### src/rtl/mealy_seq_pkg.sv
// Shared types and default widths for the programmable Mealy sequence detector.
package mealy_seq_pkg;

    typedef enum logic [1:0] {
        ST_IDLE  = 2'b00,
        ST_FILL  = 2'b01,
        ST_ARMED = 2'b10
    } state_e;

    localparam int unsigned PAT_W_DEF = 8;
    localparam int unsigned LEN_W_DEF = 4;
    localparam int unsigned CNT_W_DEF = 8;

endpackage

### src/rtl/sat_counter.sv
// Saturating up-counter with synchronous clear; clear plus increment in one cycle yields 1.
module sat_counter #(
    parameter int unsigned CNT_W = 8
) (
    input  logic             clk,
    input  logic             rst_n,
    input  logic             inc,
    input  logic             clr,
    output logic [CNT_W-1:0] q
);

    logic [CNT_W-1:0] cnt_q;
    logic [CNT_W-1:0] cnt_d;

    always_comb begin
        cnt_d = cnt_q;
        if (clr) begin
            cnt_d = inc ? CNT_W'(1) : '0;
        end else if (inc && (cnt_q != {CNT_W{1'b1}})) begin
            cnt_d = cnt_q + CNT_W'(1);
        end
    end

    always_ff @(posedge clk or negedge rst_n) begin
        if (!rst_n) begin
            cnt_q <= '0;
        end else begin
            cnt_q <= cnt_d;
        end
    end

    assign q = cnt_q;

endmodule

### src/rtl/mealy_seq_det.sv
// Run-time programmable serial pattern detector (1..PAT_W bits) with overlap control,
// optional registered output and a saturating match counter.
module mealy_seq_det
    import mealy_seq_pkg::*;
#(
    parameter int unsigned PAT_W   = PAT_W_DEF,
    parameter int unsigned LEN_W   = LEN_W_DEF,
    parameter int unsigned CNT_W   = CNT_W_DEF,
    parameter int unsigned REG_OUT = 0
) (
    input  logic             clk,
    input  logic             rst,
    input  logic             en,
    input  logic [PAT_W-1:0] cfg_pat,
    input  logic [LEN_W-1:0] cfg_len,
    input  logic             cfg_ovl,
    input  logic             x_vld,
    input  logic             x,
    output logic             y,
    output logic             busy,
    output logic             cfg_err,
    output logic [CNT_W-1:0] match_cnt,
    input  logic             clr_cnt
);

    localparam int unsigned HW = PAT_W - 1;

    state_e           state_q, state_d;
    logic [HW-1:0]    hist_q, hist_d;
    logic [LEN_W-1:0] fill_q, fill_d;
    logic [PAT_W-1:0] pat_q, pat_d;
    logic [LEN_W-1:0] len_q, len_d;
    logic             ovl_q, ovl_d;
    logic             cfg_err_q, cfg_err_d;

    logic [LEN_W-1:0] len_m1;
    logic [PAT_W-1:0] window;
    logic [PAT_W-1:0] mask;
    logic             match_c;

    assign len_m1 = len_q - LEN_W'(1);
    assign window = {hist_q, x};
    assign mask   = ~({PAT_W{1'b1}} << len_q);

    // State and datapath registers
    always_ff @(posedge clk or negedge rst) begin
        if (!rst) begin
            state_q   <= ST_IDLE;
            hist_q    <= '0;
            fill_q    <= '0;
            pat_q     <= '0;
            len_q     <= '0;
            ovl_q     <= 1'b0;
            cfg_err_q <= 1'b0;
        end else begin
            state_q   <= state_d;
            hist_q    <= hist_d;
            fill_q    <= fill_d;
            pat_q     <= pat_d;
            len_q     <= len_d;
            ovl_q     <= ovl_d;
            cfg_err_q <= cfg_err_d;
        end
    end

    // Next-state and datapath update
    always_comb begin
        state_d   = state_q;
        hist_d    = hist_q;
        fill_d    = fill_q;
        pat_d     = pat_q;
        len_d     = len_q;
        ovl_d     = ovl_q;
        cfg_err_d = cfg_err_q;

        if (!en) begin
            state_d = ST_IDLE;
            fill_d  = '0;
        end else begin
            case (state_q)
                ST_IDLE: begin
                    pat_d  = cfg_pat;
                    len_d  = cfg_len;
                    ovl_d  = cfg_ovl;
                    hist_d = '0;
                    fill_d = '0;
                    if ((cfg_len == '0) || (cfg_len > LEN_W'(PAT_W))) begin
                        cfg_err_d = 1'b1;
                    end else begin
                        cfg_err_d = 1'b0;
                        state_d   = ST_FILL;
                    end
                end
                ST_FILL, ST_ARMED: begin
                    if (x_vld) begin
                        if (match_c && !ovl_q) begin
                            // Non-overlap: restart the search from an empty history
                            hist_d  = '0;
                            fill_d  = '0;
                            state_d = (len_q == LEN_W'(1)) ? ST_ARMED : ST_FILL;
                        end else begin
                            hist_d = HW'({hist_q, x});
                            if (fill_q >= len_m1) begin
                                fill_d  = len_m1;
                                state_d = ST_ARMED;
                            end else begin
                                fill_d = fill_q + LEN_W'(1);
                            end
                        end
                    end
                end
                default: begin
                    state_d = ST_IDLE;
                    fill_d  = '0;
                end
            endcase
        end
    end

    // Mealy match: masked compare of newest len bits against the latched pattern
    always_comb begin
        match_c = 1'b0;
        if (((state_q == ST_FILL) || (state_q == ST_ARMED)) && x_vld &&
            (fill_q >= len_m1) && (((window ^ pat_q) & mask) == '0)) begin
            match_c = 1'b1;
        end
    end

    generate
        if (REG_OUT != 0) begin : g_reg_y
            logic y_q;
            always_ff @(posedge clk or negedge rst) begin
                if (!rst) begin
                    y_q <= 1'b0;
                end else begin
                    y_q <= match_c;
                end
            end
            assign y = y_q;
        end else begin : g_comb_y
            assign y = match_c;
        end
    endgenerate

    sat_counter #(
        .CNT_W (CNT_W)
    ) u_match_cnt (
        .clk   (clk),
        .rst_n (rst),
        .inc   (match_c),
        .clr   (clr_cnt),
        .q     (match_cnt)
    );

    assign busy    = (state_q != ST_IDLE);
    assign cfg_err = cfg_err_q;

endmodule

### config.mk
export PLATFORM = asap7
export DESIGN_NAME = mealy_seq_det
export DESIGN_NICKNAME = d
export VERILOG_FILES = /design/src/rtl/mealy_seq_pkg.sv /design/src/rtl/sat_counter.sv /design/src/rtl/mealy_seq_det.sv
export SDC_FILE = /design/constraint.sdc
export NUM_CORES = 1
export LEC_CHECK = 0
export BUFFER_PORTS_ARGS = -buffer_cell BUFx2_ASAP7_75t_R
export CAP_MARGIN = 25
export CORE_MARGIN = 1
export CORE_UTILIZATION = 30
export CORNER = BC
export DETAILED_ROUTE_END_ITERATION = 10
export SKIP_CTS_REPAIR_TIMING = 1
export SLEW_MARGIN = 40
export SYNTH_ARGS = -nofsm -noshare
export SYNTH_HDL_FRONTEND = slang
export SYNTH_SLANG_ARGS = --single-unit
### constraint.sdc
# times in ps, capacitances in fF
create_clock -name clk -period 360 [get_ports clk]
set_input_delay 90 -clock clk [delete_from_list [all_inputs] [get_ports clk]]
set_output_delay 90 -clock clk [all_outputs]
set_load 10 [all_outputs]
### asap7_excerpts/config.mk
# Some lines of asap7/config.mk
# The design's config.mk overrides what is set with ?=.
export DONT_USE_CELLS          = *x1p*_ASAP7* *xp*_ASAP7*
export DONT_USE_CELLS          += SDF* ICG*
export IO_PLACER_H             ?= M4
export IO_PLACER_V             ?= M5
export PLACE_DENSITY ?= 0.60
export MIN_ROUTING_LAYER       ?= M2
export MIN_CLK_ROUTING_LAYER   ?= M4
export MAX_ROUTING_LAYER       ?= M7
### asap7_excerpts/tech.lef
# Some lines of asap7/lef/asap7_tech_1x_201209.lef
LAYER M1
  TYPE ROUTING ;
  DIRECTION VERTICAL ;
  PITCH 0.036 ;
  WIDTH 0.018 ;
END M1
LAYER M2
  TYPE ROUTING ;
  DIRECTION HORIZONTAL ;
  WIDTH 0.018 ;
  PITCH 0.045 0.036 ;
END M2
LAYER M3
  TYPE ROUTING ;
  DIRECTION VERTICAL ;
  PITCH 0.036 ;
  WIDTH 0.018 ;
END M3
LAYER M4
  TYPE ROUTING ;
  DIRECTION HORIZONTAL ;
  PITCH 0.048 ;
  WIDTH 0.024 ;
END M4
LAYER M5
  TYPE ROUTING ;
  DIRECTION VERTICAL ;
  PITCH 0.048 ;
  WIDTH 0.024 ;
END M5
LAYER M6
  TYPE ROUTING ;
  DIRECTION HORIZONTAL ;
  PITCH 0.064 ;
  WIDTH 0.032 ;
END M6
LAYER M7
  TYPE ROUTING ;
  DIRECTION VERTICAL ;
  PITCH 0.064 ;
  WIDTH 0.032 ;
  TYPE ROUTING ;
  DIRECTION VERTICAL ;
END M7
# Some lines of asap7/lef/asap7sc7p5t_28_R_1x_220121a.lef
SITE asap7sc7p5t
  CLASS CORE ;
  SIZE 0.054 BY 0.270 ;
END asap7sc7p5t
### asap7_excerpts/setRC.tcl
# Some lines of asap7/setRC.tcl
# kohm/um and fF/um, for estimates until the routed wires are extracted.
set_layer_rc -layer M2 -resistance 4.62311E-02 -capacitance 1.84542E-01
set_layer_rc -layer M3 -resistance 3.63251E-02 -capacitance 1.53955E-01
set_layer_rc -layer M4 -resistance 2.03083E-02 -capacitance 1.89434E-01
set_layer_rc -layer M5 -resistance 1.93005E-02 -capacitance 1.71593E-01
set_layer_rc -layer M6 -resistance 1.18619E-02 -capacitance 1.76146E-01
set_layer_rc -layer M7 -resistance 1.25311E-02 -capacitance 1.47030E-01
set_wire_rc -signal -resistance 3.23151E-02 -capacitance 1.73323E-01
set_wire_rc -clock -resistance 5.13971E-02 -capacitance 1.44549E-01
### asap7_excerpts/cells.lib
/* An excerpt, not the whole library; the values are those that the flow read. It holds, for a
   selection of cell families, the type with the most total area after synthesis of the first run.
   Some cells of the worst setup path after synthesis of the first run are included. Delay tables
   are given for some arcs of that path, cut to the rows and columns near its slews and loads. Where
   several tables fit an arc's edges, the slowest sets its delay; tables that set no delay on this
   path are left out. Further tables are examples, with their first few index points only. Units and
   nominal conditions, the same in each file, are given once. Everything else is left out. */
/* asap7/lib/NLDM/asap7sc7p5t_AO_RVT_FF_nldm_211120.lib.gz */
library (asap7sc7p5t_AO_RVT_FF_nldm_211120) {
  delay_model : table_lookup;
  capacitive_load_unit (1,ff);
  leakage_power_unit : "1pW";
  time_unit : "1ps";
  voltage_unit : "1V";
  nom_temperature : 0;
  nom_voltage : 0.77;
  operating_conditions (PVT_0P77V_0C) {
    process : 1;
    temperature : 0;
    voltage : 0.77;
  }
  lu_table_template (delay_template_7x7_x1) {
    variable_1 : input_net_transition;
    variable_2 : total_output_net_capacitance;
  }
  power_lut_template (power_template_7x7_x1) {
    variable_1 : input_transition_time;
    variable_2 : total_output_net_capacitance;
  }
  cell (AO21x1_ASAP7_75t_R) {
    area : 0.08748;
    leakage_power () {
      value : 82.0151;
    }
    pin (Y) {
      direction : output;
      function : "(A1 * A2) + (B)";
      timing () {
        related_pin : "B";
        timing_sense : positive_unate;
        timing_type : combinational;
        when : "(!A1 * A2)";
        cell_fall (delay_template_7x7_x1) {
          index_1 ("10, 20, 40");
          index_2 ("0.72, 1.44");
          values ( \
            "16.1007, 18.2854", \
            "18.1893, 20.3957", \
            "21.4145, 23.7052" \
          );
        }
      }
      internal_power () {
        related_pin : "B";
        when : "(!A1 * !A2)";
        rise_power (power_template_7x7_x1) {
          index_1 ("5, 10");
          index_2 ("0.72, 1.44");
          values ( \
            "0.124563, 0.130423", \
            "0.118582, 0.123404" \
          );
        }
      }
    }
    pin (A1) {
      direction : input;
      capacitance : 0.620008;
      rise_capacitance : 0.620008;
      fall_capacitance : 0.611597;
    }
    pin (A2) {
      direction : input;
      capacitance : 0.634173;
      rise_capacitance : 0.634173;
      fall_capacitance : 0.634001;
    }
    pin (B) {
      direction : input;
      capacitance : 0.634463;
      rise_capacitance : 0.626818;
      fall_capacitance : 0.634463;
    }
  }
}
/* asap7/lib/NLDM/asap7sc7p5t_INVBUF_RVT_FF_nldm_220122.lib.gz */
library (asap7sc7p5t_INVBUF_RVT_FF_nldm_211120) {
  lu_table_template (delay_template_7x7_x1) {
    variable_1 : input_net_transition;
    variable_2 : total_output_net_capacitance;
  }
  cell (BUFx2_ASAP7_75t_R) {
    area : 0.0729;
    pin (Y) {
      direction : output;
      function : "A";
      timing () {
        related_pin : "A";
        timing_sense : positive_unate;
        timing_type : combinational;
        cell_rise (delay_template_7x7_x1) {
          index_1 ("5, 10, 20");
          index_2 ("2.88, 5.76, 11.52");
          values ( \
            "15.1458, 19.2469, 27.0069", \
            "16.6819, 20.7855, 28.5441", \
            "19.4002, 23.4934, 31.2509" \
          );
        }
      }
    }
    pin (A) {
      direction : input;
      capacitance : 0.577042;
      rise_capacitance : 0.577042;
      fall_capacitance : 0.576706;
    }
  }
  cell (BUFx6f_ASAP7_75t_R) {
    area : 0.1458;
    pin (Y) {
      direction : output;
      function : "A";
      timing () {
        related_pin : "A";
        timing_sense : positive_unate;
        timing_type : combinational;
        cell_fall (delay_template_7x7_x1) {
          index_1 ("10, 20");
          index_2 ("2.88, 5.76, 11.52");
          values ( \
            "13.3651, 14.9841, 17.745", \
            "16.4406, 18.0847, 20.795" \
          );
        }
      }
    }
    pin (A) {
      direction : input;
      capacitance : 1.33316;
      rise_capacitance : 1.33316;
      fall_capacitance : 1.32962;
    }
  }
  cell (INVx1_ASAP7_75t_R) {
    area : 0.04374;
    pin (Y) {
      direction : output;
      function : "!A";
      timing () {
        related_pin : "A";
        timing_sense : negative_unate;
        timing_type : combinational;
        cell_rise (delay_template_7x7_x1) {
          index_1 ("5, 10, 20");
          index_2 ("2.88, 5.76, 11.52, 23.04");
          values ( \
            "10.9386, 18.4988, 33.611, 63.8098", \
            "12.5882, 20.1878, 35.2695, 65.3812", \
            "16.0743, 23.6779, 38.7117, 68.7532" \
          );
        }
      }
    }
    pin (A) {
      direction : input;
      capacitance : 0.683716;
      rise_capacitance : 0.683678;
      fall_capacitance : 0.683716;
    }
  }
}
/* asap7/lib/NLDM/asap7sc7p5t_OA_RVT_FF_nldm_211120.lib.gz */
library (asap7sc7p5t_OA_RVT_FF_nldm_211120) {
  lu_table_template (delay_template_7x7_x1) {
    variable_1 : input_net_transition;
    variable_2 : total_output_net_capacitance;
  }
  cell (OA211x2_ASAP7_75t_R) {
    area : 0.11664;
    pin (Y) {
      direction : output;
      function : "(A1 * B * C) + (A2 * B * C)";
      timing () {
        related_pin : "C";
        timing_sense : positive_unate;
        timing_type : combinational;
        when : "(A1 * !A2 * B)";
        cell_rise (delay_template_7x7_x1) {
          index_1 ("5, 10, 20");
          index_2 ("1.44, 2.88, 5.76");
          values ( \
            "20.1835, 23.0649, 27.8431", \
            "20.9652, 23.8461, 28.6242", \
            "22.3236, 25.1895, 29.9572" \
          );
        }
      }
    }
    pin (A1) {
      direction : input;
      capacitance : 0.541166;
      rise_capacitance : 0.536639;
      fall_capacitance : 0.541166;
    }
    pin (A2) {
      direction : input;
      capacitance : 0.570419;
      rise_capacitance : 0.570067;
      fall_capacitance : 0.570419;
    }
    pin (B) {
      direction : input;
      capacitance : 0.437017;
      rise_capacitance : 0.437017;
      fall_capacitance : 0.430291;
    }
    pin (C) {
      direction : input;
      capacitance : 0.447261;
      rise_capacitance : 0.447261;
      fall_capacitance : 0.439142;
    }
  }
  cell (OAI21x1_ASAP7_75t_R) {
    area : 0.11664;
    pin (Y) {
      direction : output;
      function : "(!A1 * !A2) + (!B)";
      timing () {
        related_pin : "B";
        timing_sense : negative_unate;
        timing_type : combinational;
        when : "(!A1 * A2)";
        cell_fall (delay_template_7x7_x1) {
          index_1 ("10, 20, 40");
          index_2 ("1.44, 2.88, 5.76");
          values ( \
            "9.36725, 12.2977, 18.1639", \
            "11.7389, 15.2334, 21.1872", \
            "14.8063, 19.3571, 26.8192" \
          );
        }
      }
    }
    pin (A1) {
      direction : input;
      capacitance : 1.23921;
      rise_capacitance : 1.23921;
      fall_capacitance : 1.22492;
    }
    pin (A2) {
      direction : input;
      capacitance : 1.07892;
      rise_capacitance : 1.07761;
      fall_capacitance : 1.07892;
    }
    pin (B) {
      direction : input;
      capacitance : 1.37889;
      rise_capacitance : 1.37827;
      fall_capacitance : 1.37889;
    }
  }
}
/* asap7/lib/NLDM/asap7sc7p5t_SIMPLE_RVT_FF_nldm_211120.lib.gz */
library (asap7sc7p5t_SIMPLE_RVT_FF_nldm_250407) {
  lu_table_template (delay_template_7x7) {
    variable_1 : input_net_transition;
    variable_2 : total_output_net_capacitance;
  }
  cell (AND5x1_ASAP7_75t_R) {
    area : 0.11664;
    pin (Y) {
      direction : output;
      function : "(A * B * C * D * E)";
      timing () {
        related_pin : "D";
        timing_sense : positive_unate;
        timing_type : combinational;
        cell_rise (delay_template_7x7) {
          index_1 ("5, 10, 20");
          index_2 ("5.76, 11.52, 23.04");
          values ( \
            "42.9185, 58.836, 89.3039", \
            "43.6827, 59.6158, 90.0994", \
            "45.0067, 60.9195, 91.405" \
          );
        }
      }
    }
    pin (A) {
      direction : input;
      capacitance : 0.565781;
      rise_capacitance : 0.563914;
      fall_capacitance : 0.565781;
    }
    pin (B) {
      direction : input;
      capacitance : 0.521039;
      rise_capacitance : 0.521039;
      fall_capacitance : 0.510908;
    }
    pin (C) {
      direction : input;
      capacitance : 0.519626;
      rise_capacitance : 0.519626;
      fall_capacitance : 0.508592;
    }
    pin (D) {
      direction : input;
      capacitance : 0.519304;
      rise_capacitance : 0.519304;
      fall_capacitance : 0.507665;
    }
    pin (E) {
      direction : input;
      capacitance : 0.560405;
      rise_capacitance : 0.560405;
      fall_capacitance : 0.547897;
    }
  }
  cell (XNOR2x2_ASAP7_75t_R) {
    area : 0.16038;
    cell_leakage_power : 154.365;
    leakage_power () {
      value : 154.365;
    }
    pin (Y) {
      direction : output;
      function : "(A * B) + (!A * !B)";
    }
    pin (A) {
      direction : input;
      capacitance : 1.08224;
      rise_capacitance : 1.07583;
      fall_capacitance : 1.08224;
    }
    pin (B) {
      direction : input;
      capacitance : 1.01434;
      rise_capacitance : 1.01434;
      fall_capacitance : 0.918217;
    }
  }
}
/* asap7/lib/NLDM/asap7sc7p5t_SEQ_RVT_FF_nldm_220123.lib */
library (asap7sc7p5t_SEQ_RVT_FF_nldm_220123) {
  power_lut_template (passive_power_template_7x1) {
    variable_1 : input_transition_time;
  }
  cell (DFFASRHQNx1_ASAP7_75t_R) {
    area : 0.37908;
    leakage_power () {
      value : 190.671;
    }
    pin (QN) {
      direction : output;
      function : "IQN";
    }
    pin (CLK) {
      direction : input;
      capacitance : 0.503152;
      rise_capacitance : 0.503152;
      fall_capacitance : 0.502958;
      internal_power () {
        when : "(!D * !RESETN * !SETN * !QN)";
        rise_power (passive_power_template_7x1) {
          index_1 ("5, 10, 20");
          values ( \
            "0.3345, 0.32966, 0.324972" \
          );
        }
      }
    }
    pin (D) {
      direction : input;
      capacitance : 0.623429;
      rise_capacitance : 0.623429;
      fall_capacitance : 0.620511;
    }
    pin (RESETN) {
      direction : input;
      capacitance : 0.802909;
      rise_capacitance : 0.802909;
      fall_capacitance : 0.800303;
    }
    pin (SETN) {
      direction : input;
      capacitance : 1.16446;
      rise_capacitance : 1.16211;
      fall_capacitance : 1.16446;
    }
    ff (IQN,IQNN) {
      clear : "!SETN";
      clocked_on : "CLK";
      next_state : "!D";
      preset : "!RESETN";
    }
  }
}
# After elaboration in Yosys (flattened, before gate mapping)
# Cells that the tools add are included.
[op_classes]
muxes = 20
eq_ne = 8
addsub = 3
shift = 1
n_bitwise = 3
n_lt_le_gt_ge = 2
reduce_logical = 18
[ops]
columns = ["operator", "count"]
rows = [
  ["4-bit 2-to-1 mux", 5],
  ["8-bit 2-to-1 mux", 2],
  ["7-bit 2-to-1 mux", 2],
  ["7-bit one-hot mux with 2 select lines", 1],
  ["2-bit 2-to-1 mux", 6],
  ["8-bit by 1-bit adder with 8-bit output, second input constant", 1],
  ["8-bit AND", 1],
  ["8-bit zero test", 1],
  ["8-bit != test, second input constant", 1],
  ["8-bit NOT", 1],
  ["8-bit by 4-bit left shift with 8-bit output, first input constant", 1],
  ["8-bit bitwise XOR", 1],
  ["3-bit != test, second input constant", 2],
  ["3-bit AND reduction", 2],
  ["2-bit nonzero test", 3],
  ["1-bit logical AND", 5],
  ["4-bit by 1-bit adder with 4-bit output, second input constant", 1],
  ["4-bit by 1-bit equality test with 1-bit output, second input constant", 1],
  ["4-bit greater-or-equal comparator", 1],
  ["4-bit > comparator, second input constant", 1],
  ["4-bit zero test", 1],
  ["4-bit != test, second input constant", 1],
  ["2-bit one-hot mux with 2 select lines", 1],
  ["4-bit by 1-bit subtractor with 4-bit output, second input constant", 1],
  ["other kinds (9)", 12],
]
[word_totals]
out_inout_bits = 11
input_bits = 19
wordCells = 63
reg_bits = 35

# Logic depth before layout (Yosys ltp)
# Gate-level depths: netlist of the first run.
[depth]
ltp_word = 11
depth_mapped = 10
mapped_depth_nobuf = 7

# Hierarchy
# A second synthesis of the first run with hierarchy kept.
[hier_totals]
cells_unflattened = 206
area_unflattened_um2 = 29.918
[by_module_without_submodules]
columns = ["module", "seq_area_each_um2", "area_each_um2", "cells_each", "n_inst"]
rows = [
  ["mealy_seq_det", 10.235, 23.372, 157, 1],
  ["sat_counter", 3.033, 6.546, 49, 1],
]

# Worst setup path after synthesis of the first run
# OpenSTA, ideal clock, no wires.
[synth_timing]
path_kind = "input -> output"
startpoint = "input x_vld"
endpoint = "output y"
t_required_ps = 270.0
path_stages = 7
t_arrival_ps = 236.0
setup_slack_ps = 34.0
cell_sequence = "BUFx2 OA211x2 AND5x1 OAI21x1 AO21x1 BUFx6f INVx1"
[synth_via]
elab_chain_len = 4
[synth_rtl]
columns = ["element", "line", "rtl"]
rows = [
  ["start, declared", "mealy_seq_det.sv:17", "input logic x_vld,"],
  ["1-bit logical AND (2 in a row)", "mealy_seq_det.sv:123", "if (((state_q == ST_FILL) || (state_q == ST_ARMED)) && x_vld &&"],
  ["1-bit logical AND", "mealy_seq_det.sv:124", "(fill_q >= len_m1) && (((window ^ pat_q) & mask) == '0)) begin"],
  ["1-bit 2-to-1 mux", "mealy_seq_det.sv:123", ""],
  ["end, declared", "mealy_seq_det.sv:19", "output logic y,"],
]
# Every way passes these cells.

# Worst setup path in the final report of the first run
[layout_timing]
startpoint = "register len_q[2]"
endpoint = "output y"
[layout_via]
elab_chain_len = 6
word_cells_on_any_way = 9
cone_classes = "1 x add/sub; 1 x order compare; 1 x shift; 1 x mux; 2 x bitwise; 3 x reduce/logical"
[layout_rtl]
columns = ["element", "line", "rtl"]
rows = [
  ["start, declared", "mealy_seq_det.sv:32", "logic [LEN_W-1:0] len_q, len_d;"],
  ["start signal, assigned", "mealy_seq_det.sv:60", "len_q <= len_d;"],
  ["branches (longest 4 deep; another with 4-bit by 1-bit subtractor with 4-bit output)", "n/a", ""],
  ["1-bit logical AND *", "mealy_seq_det.sv:124", ""],
  ["1-bit 2-to-1 mux *", "mealy_seq_det.sv:123", ""],
]
# Every way passes the cells marked *.

# The excerpt's cells in the synthesized netlist of the first run
[synth_cells_by_type]
columns = ["cell_type", "count", "total_area_um2"]
rows = [
  ["DFFASRHQNx1", 35, 13.268],
  ["AO21x1", 26, 2.274],
  ["XNOR2x2", 10, 1.604],
  ["INVx1", 29, 1.268],
  ["OA211x2", 6, 0.700],
  ["BUFx6f", 4, 0.583],
  ["OAI21x1", 4, 0.467],
  ["BUFx2", 6, 0.437],
  ["AND5x1", 3, 0.350],
  ["other types (27)", 88, 9.302],
  ["total", 211, 30.254],
]

# Cell delays on the worst setup path before layout of the first run
# OpenSTA, ideal clock, no wires.
[synth_launch]
path_kind = "input -> output"
input_arrival_ps = 90.0
[synth_path_arcs]
columns = ["cell_type", "arc", "edges", "in_slew_ps", "output_load_fF", "cell_delay_ps", "out_arrival_ps"]
rows = [
  ["BUFx2", "A->Y", "rise->rise", 0.0, 5.45, 17.3, 107.3],
  ["OA211x2", "C->Y", "rise->rise", 19.0, 0.52, 20.4, 127.6],
  ["AND5x1", "D->Y", "rise->rise", 7.5, 1.38, 31.2, 158.8],
  ["OAI21x1", "B->Y", "rise->fall", 16.1, 1.61, 11.2, 170.0],
  ["AO21x1", "B->Y", "fall->fall", 13.9, 1.33, 18.8, 188.8],
  ["BUFx6f", "A->Y", "fall->fall", 10.3, 7.64, 16.0, 204.7],
  ["INVx1", "A->Y", "fall->rise", 9.9, 10.00, 31.3, 236.0],
]
[synth_capture]
t_arrival_ps = 236.0
t_required_ps = 270.0
setup_slack_ps = 34.0

==> flow_summary.json, run 1 <==
{
  "start_util": 0.3116,
  "gr-total-overflow": 0,
  "final.period_utilization": 0.9574,
  "ff2ff_path_depth": 8,
  "dp_hpwl_um": 408.3,
  "arrival_ps": 255,
  "max-slew-margin-rel": 0.6341,
  "r2r_end": "fill_q[3]",
  "dpl_worst_slack_ps": 39.98,
  "areaGrowthSynthToFinish_pct": 20.10,
  "drive_gt1_frac": 0.3094,
  "avgViaCountPerCell": 5.854,
  "p_per_area_nw_per_um2": 10590,
  "clockBufferDepth": 2,
  "gp_congestion": 0.5135,
  "p_int_uw": 241.8,
  "whs_path_depth": 1,
  "avgSynthCellArea_um2": 0.1434,
  "firstDrtPassIters": 3,
  "status": "complete, no violations",
  "wire_per_inst_um": 1.571,
  "final_hold_viol_count": 0,
  "die-area_um2": 145.0,
  "holdPathEnd": "cfg_err",
  "switchingPower_uw": 143.1,
  "p_seq_frac": 0.361,
  "grt_pass1_vias": 1956,
  "drc": 0,
  "dieHeight_um": 12.04,
  "finalClockSkew_ps": 3.746,
  "syn_inst": 211,
  "synthArstFlopShare": 1.000,
  "setup_ws_ps": 15.32,
  "max_freq_mhz": 2901,
  "cts_tree": "done",
  "grt_pass1_wl_um": 892,
  "p_clk_frac": 0.248,
  "regToRegSetupSlack_ps": 90,
  "path_max_fanout": 7,
  "fin_util": 0.3742,
  "globalRouteTotalUtil": 0.04687,
  "mostFrequentLayoutCells": "35 x DFFASRHQNx1, 35 x TIEHIx1, 35 x BUFx2",
  "synth_warnings": 1,
  "num_vias": 2049,
  "nets": 296,
  "maxCapViolations": 0,
  "synth_top_flop_cell": "DFFASRHQNx1",
  "ant_nets": 0,
  "die_w_um": 12.04,
  "drt_iter0_markers": 60,
  "register_area_um2": 13.27,
  "ys_ff_latch": 35,
  "port_buffers": 29,
  "setup-violations-final": 0,
  "dp.cells": 337,
  "pwr-share-comb": 0.391,
  "worstMarginPinSlew_ps": 117.1,
  "syn-cell-area_um2": 30.25,
  "cp.required_ps": 270,
  "cts_sinks": 35,
  "ir_worst_vdd_uv": 2439,
  "start_kind": "flop",
  "leakagePower_uw": 0.01720,
  "io_pins": 30,
  "clockRootBuffer": "BUFx2",
  "crit_type": "reg -> out",
  "multi_input_area_um2": 14.48,
  "yosysSeqAreaShare": 0.4386,
  "cts_buffers": 5,
  "clock_latency_ps": 39,
  "swShare": 0.3717,
  "routed_wl_um": 550,
  "htree_num_levels": 2,
  "rsz0062_at_grt": "false",
  "num_rows": 36,
  "r2r_start": "len_q[2]",
  "fillers": 502,
  "antennaDiodeCount": 0,
  "hold_path.class": "reg -> reg",
  "grt_max_degree": 36,
  "slew_viol_final": 0,
  "clk_pin_slew_ps": 27,
  "min_from": "cfg_err",
  "core-area_um2": 97.10,
  "finalCriticalPeriod_ps": 344.7,
  "final_cells": 350,
  "yosysUniqueCellTypes": 36,
  "end_kind": "output pin"
}
[stage by stage]
stage          setup TNS [ps]  area, um2  total power, uW  hold WS, ps
5_1_grt                     0      36.33            397.8        40.25
3_3_place_gp                0      35.02            282.8        38.30
4_1_cts                -3.523      35.78            377.8        39.14
6_report                    0      36.33            384.9        39.44
3_5_place_dp                0      35.02            283.6        38.84
2_1_floorplan               0      31.74            270.2        36.97
[critical path, cell delays in order (launching register included)]
cell,delay [ps]
DFFASRHQNx1,56
INVx1,13
OA211x2,29
AO22x1,21
OR4x2,41
AO21x1,21
INVx1,7
BUFx2,25
[area by class of cell]
class | count | area share
sequential | 35 | 0.3652
clock buffer | 7 | 0.01846
inverter | 30 | 0.03732
multi-input combinational | 134 | 0.3985
clock inverter | 1 | 0.002408
timing repair buffer | 36 | 0.07825
tie | 35 | 0.04213
tap | 72 | 0.05778
[cells in the mapped netlist (5+ instances only)]
master	number	area share
NAND2x1	7	0.020
OA211x2	6	0.023
AND3x1	7	0.020
INVx1	29	0.042
AO21x1	26	0.075
OR3x1	5	0.014
OR2x2	7	0.020
XNOR2x2	10	0.053
NOR2x1	16	0.046
BUFx2	6	0.014
OA21x2	5	0.017
DFFASRHQNx1	35	0.44
AO22x1	6	0.026
AO32x1	5	0.019
AND2x2	5	0.014
[worst max-delay path by stage]
stage	start	slack [ps]	depth (start not counted)	endpoint
floorplan	x_vld	34	7	y
global placement	x	40	8	y
detailed placement	x	40	8	y
CTS	len_q[0]	-4	7	y
global route	len_q[2]	4	7	y
finish	len_q[2]	15	7	y
[power groups by stage]
stage,Sequential [uW],Clock (uW),Combinational [uW]
after floorplan,138,0,132
after global placement,149,0,134
after detailed placement,149,0,134
after CTS,146,97.1,135
after global routing,140,100,157
final,139,95.5,150
[flip-flops by register name (all words and copies together) (netlist names)]
signal,count
cfg_err,1
fill_q,4
u_match_cnt.q,8
hist_q,7
pat_q,8
state_q,2
len_q,4
ovl_q,1
[cells by family after synthesis]
logic type,share of synthesized area
AOI/OAI and AO/OA,0.2318
xor gates and xnor gates,0.06410
adders and majority gates,0.004337
buffers and inverters,0.08145
DFF,0.4386
other,0.001446
and+or+nand+nor,0.1783
[per-layer routing]
layer / share of wire / wire length (um) / GRT usage / up-vias
M7: 0 / 0 / 0 / -
M6: 0 / 0 / 0 / 0
M5: 0.018 / 10 / 0.01319 / 0
M4: 0.080 / 44 / 0.02091 / 14
M3: 0.49 / 267 / 0.09245 / 84
M2: 0.41 / 226 / 0.1026 / 1136
M1: - / - / - / 815
(Power assumes the default switching activity.)
==> run 2, diff against run 1 <==
--- a/config.mk
+++ b/config.mk
@@ -5,7 +5,7 @@
 export SDC_FILE = /design/constraint.sdc
 export NUM_CORES = 1
 export LEC_CHECK = 0
-export BUFFER_PORTS_ARGS = -buffer_cell BUFx2_ASAP7_75t_R
+export BUFFER_PORTS_ARGS = -buffer_cell BUFx4_ASAP7_75t_R
 export CAP_MARGIN = 25
 export CORE_MARGIN = 1
 export CORE_UTILIZATION = 30
==> constraint.sdc (replaced) <==
# times in ps, capacitances in fF
create_clock -name clk -period 330 [get_ports clk]
set_input_delay 82.5 -clock clk [delete_from_list [all_inputs] [get_ports clk]]
set_output_delay 82.5 -clock clk [all_outputs]
set_load 10 [all_outputs]
==> run 2 against run 1 <==
Compared with the run above: flip-flop and latch count did not move; power rose by 15%; highest routed layer unchanged; setup slack got worse by 12 ps; clock-buffer cell count unchanged.
==> flow_summary.json, run 2 (synthesis gave the netlist of run 1 again) <==
{
  "cts_tree": "done",
  "globalRouteTotalUtil": 0.04878,
  "grt_pass1_vias": 2044,
  "clk_pin_slew_ps": 26,
  "routed_wl_um": 568,
  "switchingPower_uw": 157.2,
  "wire_per_inst_um": 1.582,
  "fin_setup_tns_ps": 0,
  "nets": 305,
  "grt_pass1_wl_um": 949,
  "cpPeakStageDelay_ps": 57,
  "core-area_um2": 97.10,
  "p_per_area_nw_per_um2": 11580,
  "finalClockSkew_ps": 3.724,
  "clockRootBuffer": "BUFx2",
  "max-slew-margin-rel": 0.7761,
  "leakagePower_uw": 0.01973,
  "maxCapViolations": 0,
  "cp.required_ps": 248,
  "p_clk_frac": 0.253,
  "fin_util": 0.3931,
  "antennaDiodeCount": 0,
  "worstMarginPinSlew_ps": 71.66,
  "die-area_um2": 145.0,
  "max_freq_mhz": 3058,
  "crit_path_cell_trace": "OR2x2 -> OA211x2 -> OA21x2 -> OR4x2 -> AO21x1 -> INVx1 -> BUFx6f",
  "setup-violations-final": 0,
  "end_kind": "output pin",
  "mostFrequentLayoutCells": "35 x DFFASRHQNx1, 35 x TIEHIx1, 29 x INVx1",
  "crit_family": "compound AO/OA/AOI/OAI gates",
  "num_vias": 2142,
  "start_kind": "flop",
  "areaGrowthSynthToFinish_pct": 26.17,
  "finalCriticalPeriod_ps": 327.0,
  "rsz0062_at_grt": "true",
  "ir_worst_vdd_uv": 3041,
  "grt_max_degree": 36,
  "register_area_um2": 13.27,
  "ant_nets": 0,
  "critPathSlowestCell": "DFFASRHQNx1",
  "p_seq_frac": 0.334,
  "clockBufferDepth": 2,
  "drc": 0,
  "fin_area_um2": 38.17,
  "path_max_fanout": 6,
  "io_pins": 30,
  "cts_sinks": 35,
  "status": "complete, no violations",
  "fillers": 483,
  "gp_congestion": 0.5219,
  "slew_viol_final": 0,
  "die_w_um": 12.04,
  "drive_gt1_frac": 0.3345,
  "final.period_utilization": 0.9909,
  "drt_iter0_markers": 36,
  "dp.cells": 339,
  "gr-total-overflow": 0,
  "crit_type": "reg -> out",
  "final_cells": 359,
  "clock_latency_ps": 39,
  "port_buffers": 29,
  "dpl-instance-area_um2": 36.04,
  "multi_input_area_um2": 14.49,
  "final_hold_viol_count": 0,
  "start_util": 0.3116,
  "hold_path.class": "reg -> reg",
  "cts_buffers": 5,
  "swShare": 0.3557,
  "dp_hpwl_um": 414.5,
  "cp_num_buf_inv": 2,
  "firstDrtPassIters": 2,
  "avgViaCountPerCell": 5.967,
  "p_int_uw": 284.7,
  "pwr-share-comb": 0.413,
  "totalPowerFinal_uw": 442.0,
  "num_rows": 36,
  "dieHeight_um": 12.04,
  "arrival_ps": 244,
  "htree_num_levels": 2
}
[run 2: cell count changes in the layout (fill, tap and decap cells not counted)]
cell	change
AO22x1	-1
BUFx2	-30
AO22x2	+1
INVx3	+1
BUFx3	+8
BUFx4	+28
BUFx8	+1
INVx4	-1
BUFx6f	+2
[run 2: stage by stage]
stage	hold WS [ps]	setup WS (ps)
after floorplan	36.97	18.99
after detailed placement	38.54	22.87
final	38.79	3.009
after global routing	40.46	-3.171
after global placement	38.45	23.60
after CTS	38.85	-19.09
[run 2: final timing paths]
| kind | startpoint | endpoint | slack, ps | depth (start not counted) |
|---|---|---|---|---|
| max reg2reg | fill_q[1] | fill_q[3] | 63 | 8 |
| min | cfg_err | cfg_err | 39 | 1 |
| min in group asynchronous | rst | u_match_cnt.q[7] | 51 | 1 |
| max in group asynchronous | rst | hist_q[2] | 257 | 1 |
| max | fill_q[1] | y | 3 | 7 |
| min reg2reg | cfg_err | cfg_err | 39 | 1 |
[run 2: area by class of cell]
cell class,count,area share
Clock inverter,1,0.001910
Multi-Input combinational cell,134,0.3797
Clock buffer,7,0.02024
Inverter,30,0.03552
Timing Repair Buffer,45,0.1199
Sequential cell,35,0.3476
Tie cell,35,0.04011
Tap cell,72,0.05500
[run 2: power by group through the flow]
stage                     clock (uW)  combinational [uW]  sequential [uW]
after floorplan                    0                 144              151
after global placement             0                 155              161
after detailed placement           0                 156              160
after CTS                        114                 156              157
after global routing             118                 190              149
final                            112                 182              148
[run 2: layer usage]
layer  vias up  GRT usage  routed length (um)
M7           -          0                   0
M6           0          0                   0
M5           0    0.01150                  11
M4          14    0.01846                  41
M3         101    0.09494                 282
M2        1195     0.1132                 232
M1         832          -                   -
==> run 3, diff against run 2 <==
--- a/config.mk
+++ b/config.mk
@@ -11,8 +11,9 @@
 export CORE_UTILIZATION = 30
 export CORNER = BC
 export DETAILED_ROUTE_END_ITERATION = 10
+export PLACE_DENSITY_LB_ADDON = 0.12
 export SKIP_CTS_REPAIR_TIMING = 1
-export SLEW_MARGIN = 40
+export SLEW_MARGIN = 20
 export SYNTH_ARGS = -nofsm -noshare
 export SYNTH_HDL_FRONTEND = slang
 export SYNTH_SLANG_ARGS = --single-unit
==> run 3 against run 2 <==
Compared with the run above: first-iteration DRC count shrank 14%; utilization unchanged; sequential share of layout area did not move; critical path depth unchanged; clock skew increased by 0.16 ps; die area is the same; power shrank 1.6%; combinational power is essentially flat; final area unchanged; flip-flop and latch count stayed put; global-route usage grew 0.073 points; largest cell class unchanged.
==> flow_summary.json, run 3 (synthesis gave the netlist of run 1 again) <==
{
  "avgViaCountPerCell": 5.892,
  "clockBufferDepth": 2,
  "critPathSlowestCell": "DFFASRHQNx1",
  "num_rows": 36,
  "cts_tree": "done",
  "firstDrtPassIters": 3,
  "dp_hpwl_um": 426.4,
  "ant_nets": 0,
  "clock_latency_ps": 39,
  "worstMarginPinSlew_ps": 68.73,
  "arrival_ps": 240,
  "crit_family": "flip-flops",
  "p_per_area_nw_per_um2": 11390,
  "wire_per_inst_um": 1.594,
  "gp_congestion": 0.5446,
  "cp_num_buf_inv": 2,
  "mostFrequentLayoutCells": "35 x DFFASRHQNx1, 35 x TIEHIx1, 29 x INVx1",
  "cpPeakStageDelay_ps": 59,
  "max_freq_mhz": 3099,
  "leakagePower_uw": 0.01966,
  "grt_pass1_wl_um": 942,
  "gr-total-overflow": 0,
  "areaGrowthSynthToFinish_pct": 26.17,
  "drt_iter0_markers": 31,
  "clk_pin_slew_ps": 27,
  "dpl_worst_slack_ps": 23.23,
  "grt_pass1_vias": 2021,
  "fillers": 502,
  "cts_sinks": 35,
  "ir_worst_vdd_uv": 2166,
  "grt_max_degree": 36,
  "start_util": 0.3116,
  "finalClockSkew_ps": 3.885,
  "totalPowerFinal_uw": 434.8,
  "holdWs_ps": 38.73,
  "nets": 306,
  "crit_type": "reg -> out",
  "crit_path_cell_trace": "XOR2x2 -> OA211x2 -> AND5x1 -> OAI21x1 -> AO21x1 -> INVx1 -> BUFx6f",
  "fin_setup_tns_ps": 0,
  "final.period_utilization": 0.9778,
  "end_kind": "output pin",
  "maxCapViolations": 0,
  "core-area_um2": 97.10,
  "status": "complete, no violations",
  "start_kind": "flop",
  "setup-violations-final": 0,
  "cts_buffers": 5,
  "globalRouteTotalUtil": 0.04951,
  "rsz0062_at_grt": "true",
  "drc": 0,
  "num_vias": 2121,
  "cp.required_ps": 248,
  "die-area_um2": 145.0,
  "setup_ws_ps": 7.342,
  "clockRootBuffer": "BUFx2",
  "finalCriticalPeriod_ps": 322.7,
  "slew_viol_final": 0,
  "port_buffers": 29,
  "antennaDiodeCount": 0,
  "final_hold_viol_count": 0,
  "drive_gt1_frac": 0.3368,
  "die_w_um": 12.04,
  "io_pins": 30,
  "dieHeight_um": 12.04,
  "htree_num_levels": 2,
  "path_max_fanout": 6,
  "max-slew-margin-rel": 0.7852,
  "routed_wl_um": 574,
  "hold_path.class": "reg -> reg"
}
==> run 3: cell types whose count changed in the layout (fill, tap and decap cells not counted) <==
| cell | change |
|---|---|
| INVx4 | +1 |
| BUFx2 | +1 |
| BUFx8 | -1 |
| INVx3 | -1 |
| BUFx3 | +1 |
==> run 3: cell type report <==
cell class	instances	area, um2	area share
repair buffers	46	4.666	0.1222
clock buffers	7	0.6707	0.01757
tie cells	35	1.531	0.04011
flip-flops and latches	35	13.27	0.3476
multi-input cells	134	14.49	0.3797
inverters	30	1.356	0.03552
clock inverters	1	0.08748	0.002292
well taps	72	2.100	0.05500
==> run 3: metal layers <==
metal | vias up | GRT usage | wire (um)
M6 | 0 | 0 | 0
M4 | 25 | 0.01602 | 30
M7 | - | 0 | 0
M5 | 0 | 0.01936 | 23
M1 | 835 | - | -
M2 | 1172 | 0.1052 | 230
M3 | 89 | 0.1010 | 289
==> run 3: worst paths after layout <==
| kind | cells past startpoint | endpoint | slack (ps) | start |
|---|---|---|---|---|
| setup / recovery | 7 | y | 7 | state_q[0] |
| hold / removal | 1 | cfg_err | 39 | cfg_err |
| setup reg to reg | 8 | fill_q[1] | 65 | state_q[0] |
| hold reg to reg | 1 | cfg_err | 39 | cfg_err |
| max in group asynchronous | 1 | fill_q[2] | 260 | rst |
| min in group asynchronous | 1 | cfg_err | 53 | rst |
==> run 3: worst register-to-register path, stage by stage, from the launching register on <==
cell and delay [ps]:
DFFASRHQNx1 59, XOR2x2 32, OA211x2 19, AND5x1 31, OAI21x1 12, AO21x1 20
BUFx3 21, OA211x2 36, AO32x1 30
==> run 3: report_power, final <==
group          leakage, uW  switching, uW  total (uW)  internal, uW
Sequential         0.00373           16.8         149           132
Combinational       0.0154           84.7         182          97.4
Clock             0.000554           57.3         104          46.7
Total               0.0197            159         435           276
==> run 3: per-stage QoR <==
stage	utilization	instances	instance area [um2]
2_1_floorplan	-	245	31.74
3_3_place_gp	0.3712	339	36.04
3_5_place_dp	0.3712	339	36.04
4_1_cts	0.3790	347	36.80
5_1_grt	0.3931	360	38.17
6_report	0.3931	360	38.17
